**config.mk**
```make
export PLATFORM = asap7
export DESIGN_NAME = multi_port_register_file
export DESIGN_NICKNAME = d
export VERILOG_FILES = /design/src/rtl/regfile_pkg.sv /design/src/rtl/regfile_read_port.sv /design/src/rtl/multi_port_register_file.sv
export SDC_FILE = /design/constraint.sdc
export NUM_CORES = 1
export LEC_CHECK = 0
export ABC_AREA = 1
export BUFFER_PORTS_ARGS = -buffer_cell BUFx2_ASAP7_75t_R
export CORE_ASPECT_RATIO = 0.9
export CORE_MARGIN = 3
export CORE_UTILIZATION = 56
export CORNER = BC
export DETAILED_ROUTE_END_ITERATION = 8
export GPL_TIMING_DRIVEN = 0
export PLACE_DENSITY = 0.75
export SYNTH_ARGS = -nofsm -noshare
export SYNTH_HDL_FRONTEND = slang
export SYNTH_HIERARCHICAL = 1
export SYNTH_MINIMUM_KEEP_SIZE = 0
export SYNTH_SLANG_ARGS = --single-unit
```
**constraint.sdc**
```tcl
# times in ps, capacitances in fF
create_clock -name clk -period 430 [get_ports clk]
set_input_delay 43 -clock clk [delete_from_list [all_inputs] [get_ports clk]]
set_output_delay 43 -clock clk [all_outputs]
set_load 1 [all_outputs]
```
**src/rtl/regfile_pkg.sv**
```systemverilog
// Shared definitions for the multi-port register file: op-word constants,
// clear-FSM state encoding and the byte-enable to bit-mask helper.
package regfile_pkg;

  localparam logic [3:0] OP_ALU_NIB = 4'h0;
  localparam logic [7:0] OP_WRITE   = 8'h11;
  localparam logic [7:0] OP_READ    = 8'h12;
  localparam logic [7:0] OP_CLEAR   = 8'h13;

  // Widest register the mask helper supports; callers truncate to DATA_WIDTH.
  localparam int MAX_BE = 8;
  localparam int MAX_W  = 8 * MAX_BE;

  typedef enum logic {
    IDLE  = 1'b0,
    CLEAR = 1'b1
  } state_t;

  function automatic logic [MAX_W-1:0] be_to_mask(input logic [MAX_BE-1:0] be);
    logic [MAX_W-1:0] mask;
    for (int b = 0; b < MAX_BE; b++) begin
      mask[b*8 +: 8] = {8{be[b]}};
    end
    return mask;
  endfunction

endpackage

```
**src/rtl/regfile_read_port.sv**
```systemverilog
// One registered read lane: address mux, same-cycle write bypass merge,
// register-0 forcing and the rd_data/rd_valid output flops.
module regfile_read_port #(
  parameter int DATA_WIDTH = 16,
  parameter int ADDR_WIDTH = 4,
  parameter int BYPASS     = 1,
  parameter int ZERO_REG   = 0
) (
  input  logic                  clk,
  input  logic                  reset,
  input  logic                  en,
  input  logic [ADDR_WIDTH-1:0] addr,
  input  logic [DATA_WIDTH-1:0] mem [2**ADDR_WIDTH],
  input  logic                  wr_en,
  input  logic [ADDR_WIDTH-1:0] wr_addr,
  input  logic [DATA_WIDTH-1:0] wr_data,
  input  logic [DATA_WIDTH-1:0] wr_mask,
  output logic [DATA_WIDTH-1:0] rd_data,
  output logic                  rd_valid
);

  logic [DATA_WIDTH-1:0] rd_next;

  // NOTE: combinational blocks assign a default first so no path leaves a latch.
  always_comb begin
    rd_next = mem[addr];
    if (BYPASS != 0 && wr_en && wr_addr == addr) begin
      rd_next = (mem[addr] & ~wr_mask) | (wr_data & wr_mask);
    end
    if (ZERO_REG != 0 && addr == '0) begin
      rd_next = '0;
    end
  end

  // NOTE: sequential state uses non-blocking assignments only.
  always_ff @(posedge clk) begin
    if (reset) begin
      rd_data  <= '0;
      rd_valid <= 1'b0;
    end else begin
      rd_valid <= en;
      rd_data  <= en ? rd_next : '0;
    end
  end

endmodule

```
**src/rtl/multi_port_register_file.sv**
```systemverilog
// Register file with N_READ registered read lanes, one byte-enabled write port,
// optional write-to-read bypass and a one-entry-per-cycle CLEAR sweep.
module multi_port_register_file
  import regfile_pkg::*;
#(
  parameter int DATA_WIDTH = 16,
  parameter int ADDR_WIDTH = 4,
  parameter int N_READ     = 2,
  parameter int BYPASS     = 1,
  parameter int ZERO_REG   = 0
) (
  input  logic                         clk,
  input  logic                         reset,
  input  logic [15:0]                  op,
  input  logic [N_READ*ADDR_WIDTH-1:0] rd_addr,
  input  logic [ADDR_WIDTH-1:0]        wr_addr,
  input  logic [DATA_WIDTH-1:0]        wr_data,
  input  logic [DATA_WIDTH/8-1:0]      wr_be,
  output logic [N_READ*DATA_WIDTH-1:0] rd_data,
  output logic [N_READ-1:0]            rd_valid,
  output logic                         busy,
  output logic                         wr_drop
);

  localparam int N_REG = 2**ADDR_WIDTH;

  logic [DATA_WIDTH-1:0] mem [N_REG];
  state_t                state, next_state;
  logic [ADDR_WIDTH-1:0] clr_ptr;
  logic [DATA_WIDTH-1:0] wr_mask;
  logic                  is_alu, is_write, is_read, is_clear;
  logic                  wr_req, wr_commit;
  logic [N_READ-1:0]     lane_en;
  logic                  unused_op;

  assign is_alu   = (op[15:12] == OP_ALU_NIB);
  assign is_write = (op[15:8]  == OP_WRITE);
  assign is_read  = (op[15:8]  == OP_READ);
  assign is_clear = (op[15:8]  == OP_CLEAR);
  assign unused_op = ^op[7:0];

  assign wr_mask   = DATA_WIDTH'(be_to_mask(MAX_BE'(wr_be)));
  assign wr_req    = (is_alu || is_write) && (wr_be != '0);
  // Writes to r0 with ZERO_REG set vanish without raising wr_drop.
  assign wr_commit = wr_req && (state == IDLE) && !(ZERO_REG != 0 && wr_addr == '0);
  assign busy      = (state == CLEAR);

  always_comb begin
    lane_en = '0;
    if (state == IDLE) begin
      if (is_alu)       lane_en    = '1;
      else if (is_read) lane_en[0] = 1'b1;
    end
  end

  always_comb begin
    next_state = state;
    case (state)
      IDLE:    if (is_clear) next_state = CLEAR;
      CLEAR:   if (clr_ptr == ADDR_WIDTH'(N_REG - 1)) next_state = IDLE;
      default: next_state = IDLE;
    endcase
  end

  always_ff @(posedge clk) begin
    if (reset) begin
      state   <= IDLE;
      clr_ptr <= '0;
      wr_drop <= 1'b0;
    end else begin
      state   <= next_state;
      clr_ptr <= (state == CLEAR) ? clr_ptr + ADDR_WIDTH'(1) : '0;
      wr_drop <= wr_req && (state == CLEAR);
    end
  end

  // NOTE: the storage array is reset because reset must leave every entry reading 0.
  always_ff @(posedge clk) begin
    if (reset) begin
      for (int i = 0; i < N_REG; i++) mem[i] <= '0;
    end else if (state == CLEAR) begin
      mem[clr_ptr] <= '0;
    end else if (wr_commit) begin
      mem[wr_addr] <= (mem[wr_addr] & ~wr_mask) | (wr_data & wr_mask);
    end
  end

  for (genvar k = 0; k < N_READ; k++) begin : g_lane
    regfile_read_port #(
      .DATA_WIDTH (DATA_WIDTH),
      .ADDR_WIDTH (ADDR_WIDTH),
      .BYPASS     (BYPASS),
      .ZERO_REG   (ZERO_REG)
    ) u_port (
      .clk      (clk),
      .reset    (reset),
      .en       (lane_en[k]),
      .addr     (rd_addr[k*ADDR_WIDTH +: ADDR_WIDTH]),
      .mem      (mem),
      .wr_en    (wr_commit),
      .wr_addr  (wr_addr),
      .wr_data  (wr_data),
      .wr_mask  (wr_mask),
      .rd_data  (rd_data[k*DATA_WIDTH +: DATA_WIDTH]),
      .rd_valid (rd_valid[k])
    );
  end

endmodule

```
After elaboration in Yosys (flattened, before gate mapping)

Cells that the tools add are included.

Multiplexer cells: 25
Bitwise gates (word level): 17
Add/sub/neg operators: 1
Equality and inequality tests: 6
Reduce and logical (&&, ||, !) cells: 14
Order comparisons: 6

Operators with widths:

| cell                | count |
|---|---|
| $mux 256            | 2 |
| $and 256x256->256   | 1 |
| $bwmux 256          | 1 |
| $not 256->256       | 1 |
| $bmux 16 s4         | 3 |
| $mux 16             | 10 |
| $demux 16 s4        | 2 |
| $and 16x16->16      | 4 |
| $or 16x16->16       | 3 |
| $eq 8x5->1 const B  | 3 |
| $ge 5x5->1 const B  | 4 |
| $not 4->5           | 4 |
| $not 16->16         | 1 |
| $lt 5x1->1 const B  | 2 |
| $eq 4x4->1          | 2 |
| $logic_and 1x1->1   | 7 |
| $reduce_or 2->1     | 3 |
| $mux 1              | 5 |
| $add 4x1->4 const B | 1 |
| $eq 4x4->1 const B  | 1 |
| $logic_not 4->1     | 1 |
| $reduce_bool 2->1   | 2 |
| $not 1->1           | 3 |
| $mux 2              | 1 |
| other kinds (2)     | 2 |

Output and inout port bits: 36
Input bits: 48
Word-level logic and storage cells: 92
Register bits: 296

Longest topological paths before layout

Gate-level depths: netlist of run 1.

Word-level depth: 9
Gate-level depth with buffers: 13
Mapped depth without buffers: 11

By module

Netlist of run 1, hierarchy kept.

Modules (own cells, without submodules):

| module                                | instances | sequential area each (um2) | cells an instance | area an instance (um2) |
|---|---|---|---|---|
| multi_port_register_file              | 1         | 76.399                     | 2136              | 260.384 |
| regfile_read_port at g_lane[0].u_port | 1         | 4.957                      | 681               | 76.035 |
| regfile_read_port at g_lane[1].u_port | 1         | 4.957                      | 681               | 75.933 |

Least setup slack after synthesis of run 1

Ideal clock, no wire load.

Path kind: in2reg
Start: input port op[14]
End: register g_lane[0].u_port.rd_data[6]
Required time: 414.7 ps
Data arrival time: 269.7 ps
Setup time: 15.3 ps
Path buffers: 2
Slack: 145.0 ps
Cell stages on the path: 13
Path through: INVx1 > NAND2x1 > NOR2x1 > AOI21x1 > NOR2x2 > BUFx12f > AND2x2 > NAND3x2 > INVx4 > BUFx12f > NAND3x1 > OAI21x1 > NOR2x2

Longest elaborated chain between the ends: 6
Elaborated cells on any way between the ends: 13
Those cells by class: eq/ne (2); mux (4); bitwise (1); reduce/logical (6)

RTL lines:

| element                                              | RTL line                                                       | RTL |
|---|---|---|
| start: declaration                                   | multi_port_register_file.sv:14                                 | `input logic [15:0] op,` |
| $eq 8x5->1 / $logic_not 4->1 (equally long branches) | multi_port_register_file.sv:37, multi_port_register_file.sv:36 |  |
| $logic_or 1x1->1 *                                   | multi_port_register_file.sv:43                                 | `assign wr_req = (is_alu \|\| is_write) && (wr_be != '0);` |
| $logic_and 1x1->1 *                                  | multi_port_register_file.sv:43                                 |  |
| $logic_and 1x1->1 *                                  | multi_port_register_file.sv:45                                 | `assign wr_commit = wr_req && (state == IDLE) && !(ZERO_REG != 0 && wr_addr == '0);` |
| via wr_commit                                        | multi_port_register_file.sv:32                                 | `logic wr_req, wr_commit;` |
| $logic_and 1x1->1 *                                  | regfile_read_port.sv:27                                        | `if (BYPASS != 0 && wr_en && wr_addr == addr) begin` |
| $mux 16 *                                            | regfile_read_port.sv:27                                        |  |
| end signal: assignment                               | regfile_read_port.sv:42                                        | `rd_data <= en ? rd_next : '0;` |
| end: declaration                                     | regfile_read_port.sv:18                                        | `output logic [DATA_WIDTH-1:0] rd_data,` |

Mark *: on every way through the listed nets, which the timed path passes. The rest lies on a longest branch.
A chain may end at the register's enable or synchronous reset.

Worst setup path after layout of run 1

Start: input port wr_be[0]
End: register g_lane[0].u_port.rd_data[14]

Longest elaborated chain between the ends: 5

RTL lines:

| element            | RTL line                       | RTL |
|---|---|---|
| start: declaration | multi_port_register_file.sv:18 | `input logic [DATA_WIDTH/8-1:0] wr_be,` |
| $reduce_bool 2->1  | multi_port_register_file.sv:43 |  |
| $logic_and 1x1->1  | multi_port_register_file.sv:43 |  |
| $logic_and 1x1->1  | multi_port_register_file.sv:45 |  |
| via wr_commit      | multi_port_register_file.sv:32 |  |
| $logic_and 1x1->1  | regfile_read_port.sv:27        |  |
| $mux 16            | regfile_read_port.sv:27        |  |

The timed path passes the listed nets, and every way through them passes these cells.

==> impl_results.md, run 1 <==
* CP Launch Type: input pin
* CTS Buf Count at 19
* Crit path top cell by count: NOR2x2
* Synth Flop Type: DFFHQNx1
* Detailed-router iteration count before antenna repair at 4
* Number of fill cells at ~4200
* Grt total ovfl at 0
* Clock Latency Late Sink at approximately 73 ps
* Synth Instances at between 3000 and 4000
* Largest net degree at the start of global routing at 34
* Yosys reg bits at roughly 300
* Vias/cell at ~8.8
* Vias in the first global route at between 20000 and 30000
* Nets at ~3700
* Switching Fraction at 0.347
* I/O Pins at 84
* Die ar. at ~1100 sq um
* Register area share after synthesis at 0.209
* Die width at about 35 microns
* Gpl congestion at approximately 0.7
* I/O Buffers at 67
* Final hold violation count at 0
* HPWL after DPL at roughly 11 mm
* Unique masters post-synth at 32
* Max IR drop VDD at 3.18 mV
* Placed inst area at 424 sq um
* CTS Buffer Depth at 3
* Root Driver: BUFx8
* R2r setup slk at 121 ps
* Fmax at about 2.7 GHz
* Worst-Margin Slew at ~230 ps
* Crit path max fanout at 33
* Leading post-synthesis cells by cell area: OAI21x1 29%, DFFHQNx1 21%, NOR2x1 15%
* Initial DRC Count at slightly below 500
* Detailed-route DRC error count at 0
* Leakage at ~0.26 uW
* Reg-to-Reg End: g_lane[0].u_port/rd_data[12]
* Clock power share at 0.342
* CTS tree: done
* Clock sinks at 296
* Min-Delay Path Depth at 4
* Worst Reg2Reg Path Length in Cells at 10
* RSZ-0062 raised after global routing: no
* Hold WC Path Type: in2reg
* Fin util at 0.598
* CP Class: in2reg
* Part of the power in registers at 0.414
* Pwr dens at a little under 6000 nW/um^2
* Mean Syn Cell Area at 0.118 sq um
* Fraction of layout cells with a size suffix above 1 at 0.156
* Most instantiated cells after synthesis: 1008 x OAI21x1, 719 x NOR2x1, 413 x AOI21x1
* Post-synth top area cell: OAI21x1
* Most common cell in the synthesized netlist: OAI21x1
* CP Launch Point: wr_be[0]
* Combinational fraction of design power at 0.244
* Mapped cell area at 412 sq um
* Fin crit share at 0.861
* Post-DR wirelength/cell at ~3.7 microns
* Placed instance count at about 3800
* Critical Path Sink Type: register
* DR vias at between 30000 and 40000
* Antenna fix cells at 0
* Pint at 1640 uW
* Max-slew headroom at 0.270
* Psw at between 800 and 900 uW
* Fin Setup TNS at 0 ps
* First-pass GRT wire length at about 20 mm
* Clock skew after layout at slightly above 8 ps
* Crit path to: g_lane[0].u_port/rd_data[14]
* Core Region at 725 sq um
* Max-cap check violation count at 0
* Critical Path Max Stage Delay at about 56 ps
* WP data arrival at around 430 ps
* Critical-path top delay cell: BUFx2
* Synth warn at 34
* Non-filler cells, final at between 3000 and 4000
* Die Ht at 31.7 microns
* Layout area overhead at 5.08%
* Cell area after layout at between 400 and 500 sq um
* DRT Wirelength at 14.4 mm
* Max Slew Vio Count at 0
* Final setup viols at 0
* Total Routing Usage GR at 0.151
* Initial Utilization at 0.569
* Final ANT Viol Nets at 0
* Crit-path cells: BUFx2 > BUFx2 > NOR2x2 > NOR2x2 > BUFx12f > AND2x2 > NAND3x2 > INVx4 > BUFx12f > NAND3x1 > OAI21x1 > NOR2x2
* Outcome: finished clean
* Worst hold margin at approximately 4.3 ps
* Fraction of registers with async set/reset at 0
* H-tree depth at 1
* Worst r2r src: busy
* Clock slew seen by the registers of the worst setup and hold paths at 14 ps
* CP required at roughly 490 ps
* Placement Rows at 94
* Crit path time final at between 300 and 400 ps
* Yosys top cell area share at 0.285
* Syn Nets at between 3000 and 4000
-- registers in the layout, indices dropped and copies added, names as in the netlist --
signal / flops
busy: 1
clr_ptr: 4
g_lane.u_port/rd_valid: 2
mem: 256
g_lane.u_port/rd_data: 32
wr_drop: 1
-- layout by cell type (no fill, tap or decap), types with 5 or more instances in the layout --
| cell type | Yosys | routed |
|---|---|---|
| NOR2x1 | 719 | 719 |
| BUFx4f | 19 | 21 |
| INVx4 | 5 | 5 |
| NAND2x1 | 56 | 56 |
| BUFx3 | 120 | 120 |
| OAI21x1 | 1008 | 1008 |
| NOR3x2 | 40 | 40 |
| NAND3x1 | 96 | 96 |
| NOR2x2 | 25 | 25 |
| BUFx5 | 7 | 7 |
| INVx3 | 5 | 7 |
| DFFHQNx1 | 296 | 296 |
| AOI21x1 | 413 | 413 |
| AND3x1 | 14 | 14 |
| BUFx16f | 0 | 16 |
| AND2x2 | 40 | 40 |
| INVx1 | 408 | 408 |
| NAND3x2 | 6 | 6 |
| BUFx6f | 30 | 30 |
| NOR3x1 | 27 | 27 |
| BUFx4 | 6 | 6 |
| BUFx12f | 5 | 5 |
| BUFx2 | 126 | 220 |
-- critical path: cells and delay by family --
kind                   cells  cell delay, ps
and+or+nand+nor            6             133
AOI/OAI and AO/OA          1              14
buffers and inverters      5             161
-- power groups by stage --
stage / logic [uW] / registers (uW) / clock network (uW)
after detailed placement: 591 / 1080 / 0
after CTS: 596 / 1040 / 853
final: 614 / 1040 / 860
after global placement: 589 / 1080 / 0
after global routing: 619 / 1040 / 884
after floorplan: 468 / 1080 / 0
-- routing by layer --
metal  GRT usage  routed length [microns]  vias to the layer above
M1             -                        -                    11600
M2         0.329                     4590                    18500
M3         0.289                     6420                     3458
M4        0.0840                     2680                      445
M5        0.0361                      583                       58
M6       0.00232                       64                        4
M7       0.00147                       15                        -
-- repair_timing --
| item | 4_1_cts | 5_1_grt |
|---|---|---|
| hold buffers | 23 | 0 |
| setup buffers | 0 | 0 |
| gates resized for setup | 0 | 0 |
| endpoints found under the hold margin | 33 | 0 |
| setup endpoints to repair | 0 | 0 |
-- cells by family after synthesis --
logic type             Yosys count  synth area share
AO/OA/AOI/OAI                 1426             0.403
flip-flops                     296             0.209
AND/OR/NAND/NOR               1031             0.267
buffers and inverters          737             0.117
XOR/XNOR                         8           0.00339
-- through the flow --
step                      setup WS, ps  total power [uW]
after detailed placement          24.6              1670
final                             59.6              2520
after global placement            15.3              1670
after CTS                          104              2490
after floorplan                    145              1540
after global routing              65.3              2540
-- area by class of cell --
cell class	count	area (sq um)	share of cell area
Clock inverter	4	0.875	0.00202
Inverter	424	19.1	0.0441
Sequential cell	296	86.3	0.199
Multi-Input combinational cell	2465	278	0.641
Clock buffer	27	6.65	0.0153
Tap cell	236	6.88	0.0159
Buffer	313	29.0	0.0670
Timing Repair Buffer	90	6.56	0.0151
-- worst min path at each step --
stage / from / slack (ps) / to
global route: wr_data[5] / 2 / g_lane[0].u_port/rd_data[5]
finish: wr_data[5] / 4 / g_lane[0].u_port/rd_data[5]
detailed placement: mem[98] / 52 / mem[98]
floorplan: op[8] / 46 / busy
global placement: mem[97] / 51 / mem[97]
CTS: wr_data[3] / 2 / g_lane[1].u_port/rd_data[3]
Power figures use the tool's default switching activity.
==> inputs of run 2 (changes only) <==
Settings changed: SYNTH_HIERARCHICAL 1 to default, SYNTH_MINIMUM_KEEP_SIZE 0 to default.
==> impl_results.md, run 2 <==
* Clock slew seen by the registers of the worst setup and hold paths at 16 ps
* Worst-Margin Slew at 123 ps
* Core Region at ~660 sq um
* Synth Instances at about 3300
* First-pass GRT wire length at 19.7 mm
* Placed instance count at 3598
* Die Ht at ~31 microns
* HPWL after DPL at between 10 and 15 mm
* Clock skew after layout at between 9 and 10 ps
* Clock Latency Late Sink at about 75 ps
* Max-cap check violation count at 0
* RSZ-0062 raised after global routing: no
* Most common cell after layout, fill and taps aside: OAI21x1
* Fmax at around 3.8 GHz
* Leading registers by flop count: mem x256, g_lane.u_port.rd_data x32, clr_ptr x4
* Mean Syn Cell Area at around 0.11 sq um
* CTS tree: done
* Final hold violation count at 0
* Layout area overhead at 5.58%
* Pwr dens at ~6000 nW/um^2
* Mapped cell area at around 380 sq um
* I/O Buffers at 64
* CTS Buffer Depth at 3
* Largest register FFs at 256
* Hold WC Path Type: in2reg
* CP Launch Point: busy
* Crit path time final at about 270 ps
* Fin Setup TNS at 0 ps
* Crit-path cells: BUFx3 > INVx1 > BUFx3 > BUFx6f > BUFx2
* Max IR drop VDD at about 7.0 mV
* CTS Buf Count at 18
* DR vias at 34100
* Max Slew Vio Count at 0
* Worst r2r src: busy
* WP data arrival at between 200 and 250 ps
* Critical Path Max Stage Delay at 37 ps
* CP Launch Type: register
* Initial Utilization at 0.568
* Fraction of layout cells with a size suffix above 1 at 0.201
* Critical-path top delay cell: DFFHQNx1
* Synth warn at 1
* Non-filler cells, final at approximately 3700
* Post-DR wirelength/cell at ~4 microns
* Crit path max fanout at 10
* Yosys top cell area share at 0.229
* Fraction of registers with async set/reset at 0
* Fin crit share at 0.618
* H-tree depth at 1
* HP Start: wr_data[14]
* Final ANT Viol Nets at 0
* Largest net degree at the start of global routing at 24
* Unique masters post-synth at 29
* Root Driver: BUFx8
* Leading post-synthesis cells by cell area: DFFHQNx1 23%, OAI21x1 22%, AOI21x1 15%
* Commonest cells after routing, fill and taps aside: 700 x OAI21x1, 487 x AOI21x1, 391 x NOR2x1
* Most instantiated cells after synthesis: 700 x OAI21x1, 487 x AOI21x1, 391 x NOR2x1
* CP required at 387 ps
* Register area share after synthesis at 0.229
* Top reg by flops: mem
* Placement Rows at 90
* Antenna fix cells at 0
* Detailed-route DRC error count at 0
* CP Class: reg2out
* DRT Wirelength at 14.6 mm
* Syn Nets at 3356
* Vias/cell at slightly above 9
* Crit path top cell by count: BUFx3
* Final setup viols at 0
* Grt total ovfl at 0
* Outcome: finished clean
* I/O Pins at 84
* Synth Flop Type: DFFHQNx1
* Vias in the first global route at about 29000
* Fin util at 0.600
* Initial DRC Count at 677
* Total Routing Usage GR at 0.164
* Nets at around 3500
* Yosys reg bits at 296
* Detailed-router iteration count before antenna repair at 4
* Die ar. at about 1000 sq um
* Max-slew headroom at 0.615
* Leakage at 0.251 uW
* Number of fill cells at approximately 3600
* Clock sinks at approximately 300
* Post-synth top area cell: DFFHQNx1
* Critical Path Sink Type: primary output
* Gpl congestion at 0.729
* Most common cell in the synthesized netlist: OAI21x1
* Die width at 33.4 microns
==> run 2: area by class of cell <==
class	instances	area (sq um)	area share
clock buffers	26	6.71	0.0168
repair buffers	96	7.00	0.0176
clock inverters	6	0.773	0.00194
plain buffers	315	29.7	0.0746
well taps	226	6.59	0.0165
inverters	327	14.4	0.0361
flip-flops and latches	296	86.3	0.217
multi-input cells	2370	247	0.620
==> run 2: kinds of logic after synthesis <==
logic type | share of synthesized area
compound gates | 0.473
xor+xnor | 0.00340
buf+inv | 0.117
flops | 0.229
simple gates | 0.178
==> run 2: timing repair <==
item | 4_1_cts | 5_1_grt
gates resized for setup | 0 | 0
hold buffers | 32 | 0
setup buffers | 0 | 0
endpoints found under the hold margin | 20 | 0
==> run 2: stage by stage <==
stage,setup WS [ps],hold slack (ps),total power [uW],cell area (sq um)
2_1_floorplan,208,45.6,1470,377
3_3_place_gp,164,49.6,1580,389
3_5_place_dp,163,50.3,1590,389
4_1_cts,161,0.108,2410,398
5_1_grt,159,0.909,2460,398
6_report,164,0.106,2450,398
==> run 2: path summary, 6_finish.rpt <==
path	endpoint	slack, ps	cells after the start
setup / recovery	busy	164	5
hold / removal	g_lane[1].u_port.rd_data[14]	0.1	4
setup reg to reg	mem[172]	177	9
hold reg to reg	clr_ptr[2]	51	2
==> run 2: worst max-delay path, delay by kind of cell, from the launching register on <==
family / cells / cell delay [ps]
buffers and inverters: 5 / 106
flip-flops: 1 / 37
==> run 2: per-layer routing <==
| metal | global-route usage | wire length (microns) |
|---|---|---|
| M7 | 0.00170 | 18 |
| M6 | 0.00676 | 183 |
| M5 | 0.0610 | 988 |
| M4 | 0.102 | 3090 |
| M3 | 0.300 | 6190 |
| M2 | 0.340 | 4150 |
==> run 2: report_power, final <==
group	total (uW)	internal, uW	switching [uW]	leakage, uW
Clock	868	442	426	0.00700
Combinational	538	173	364	0.195
Sequential	1040	1040	1.64	0.0488
Total	2450	1650	792	0.251
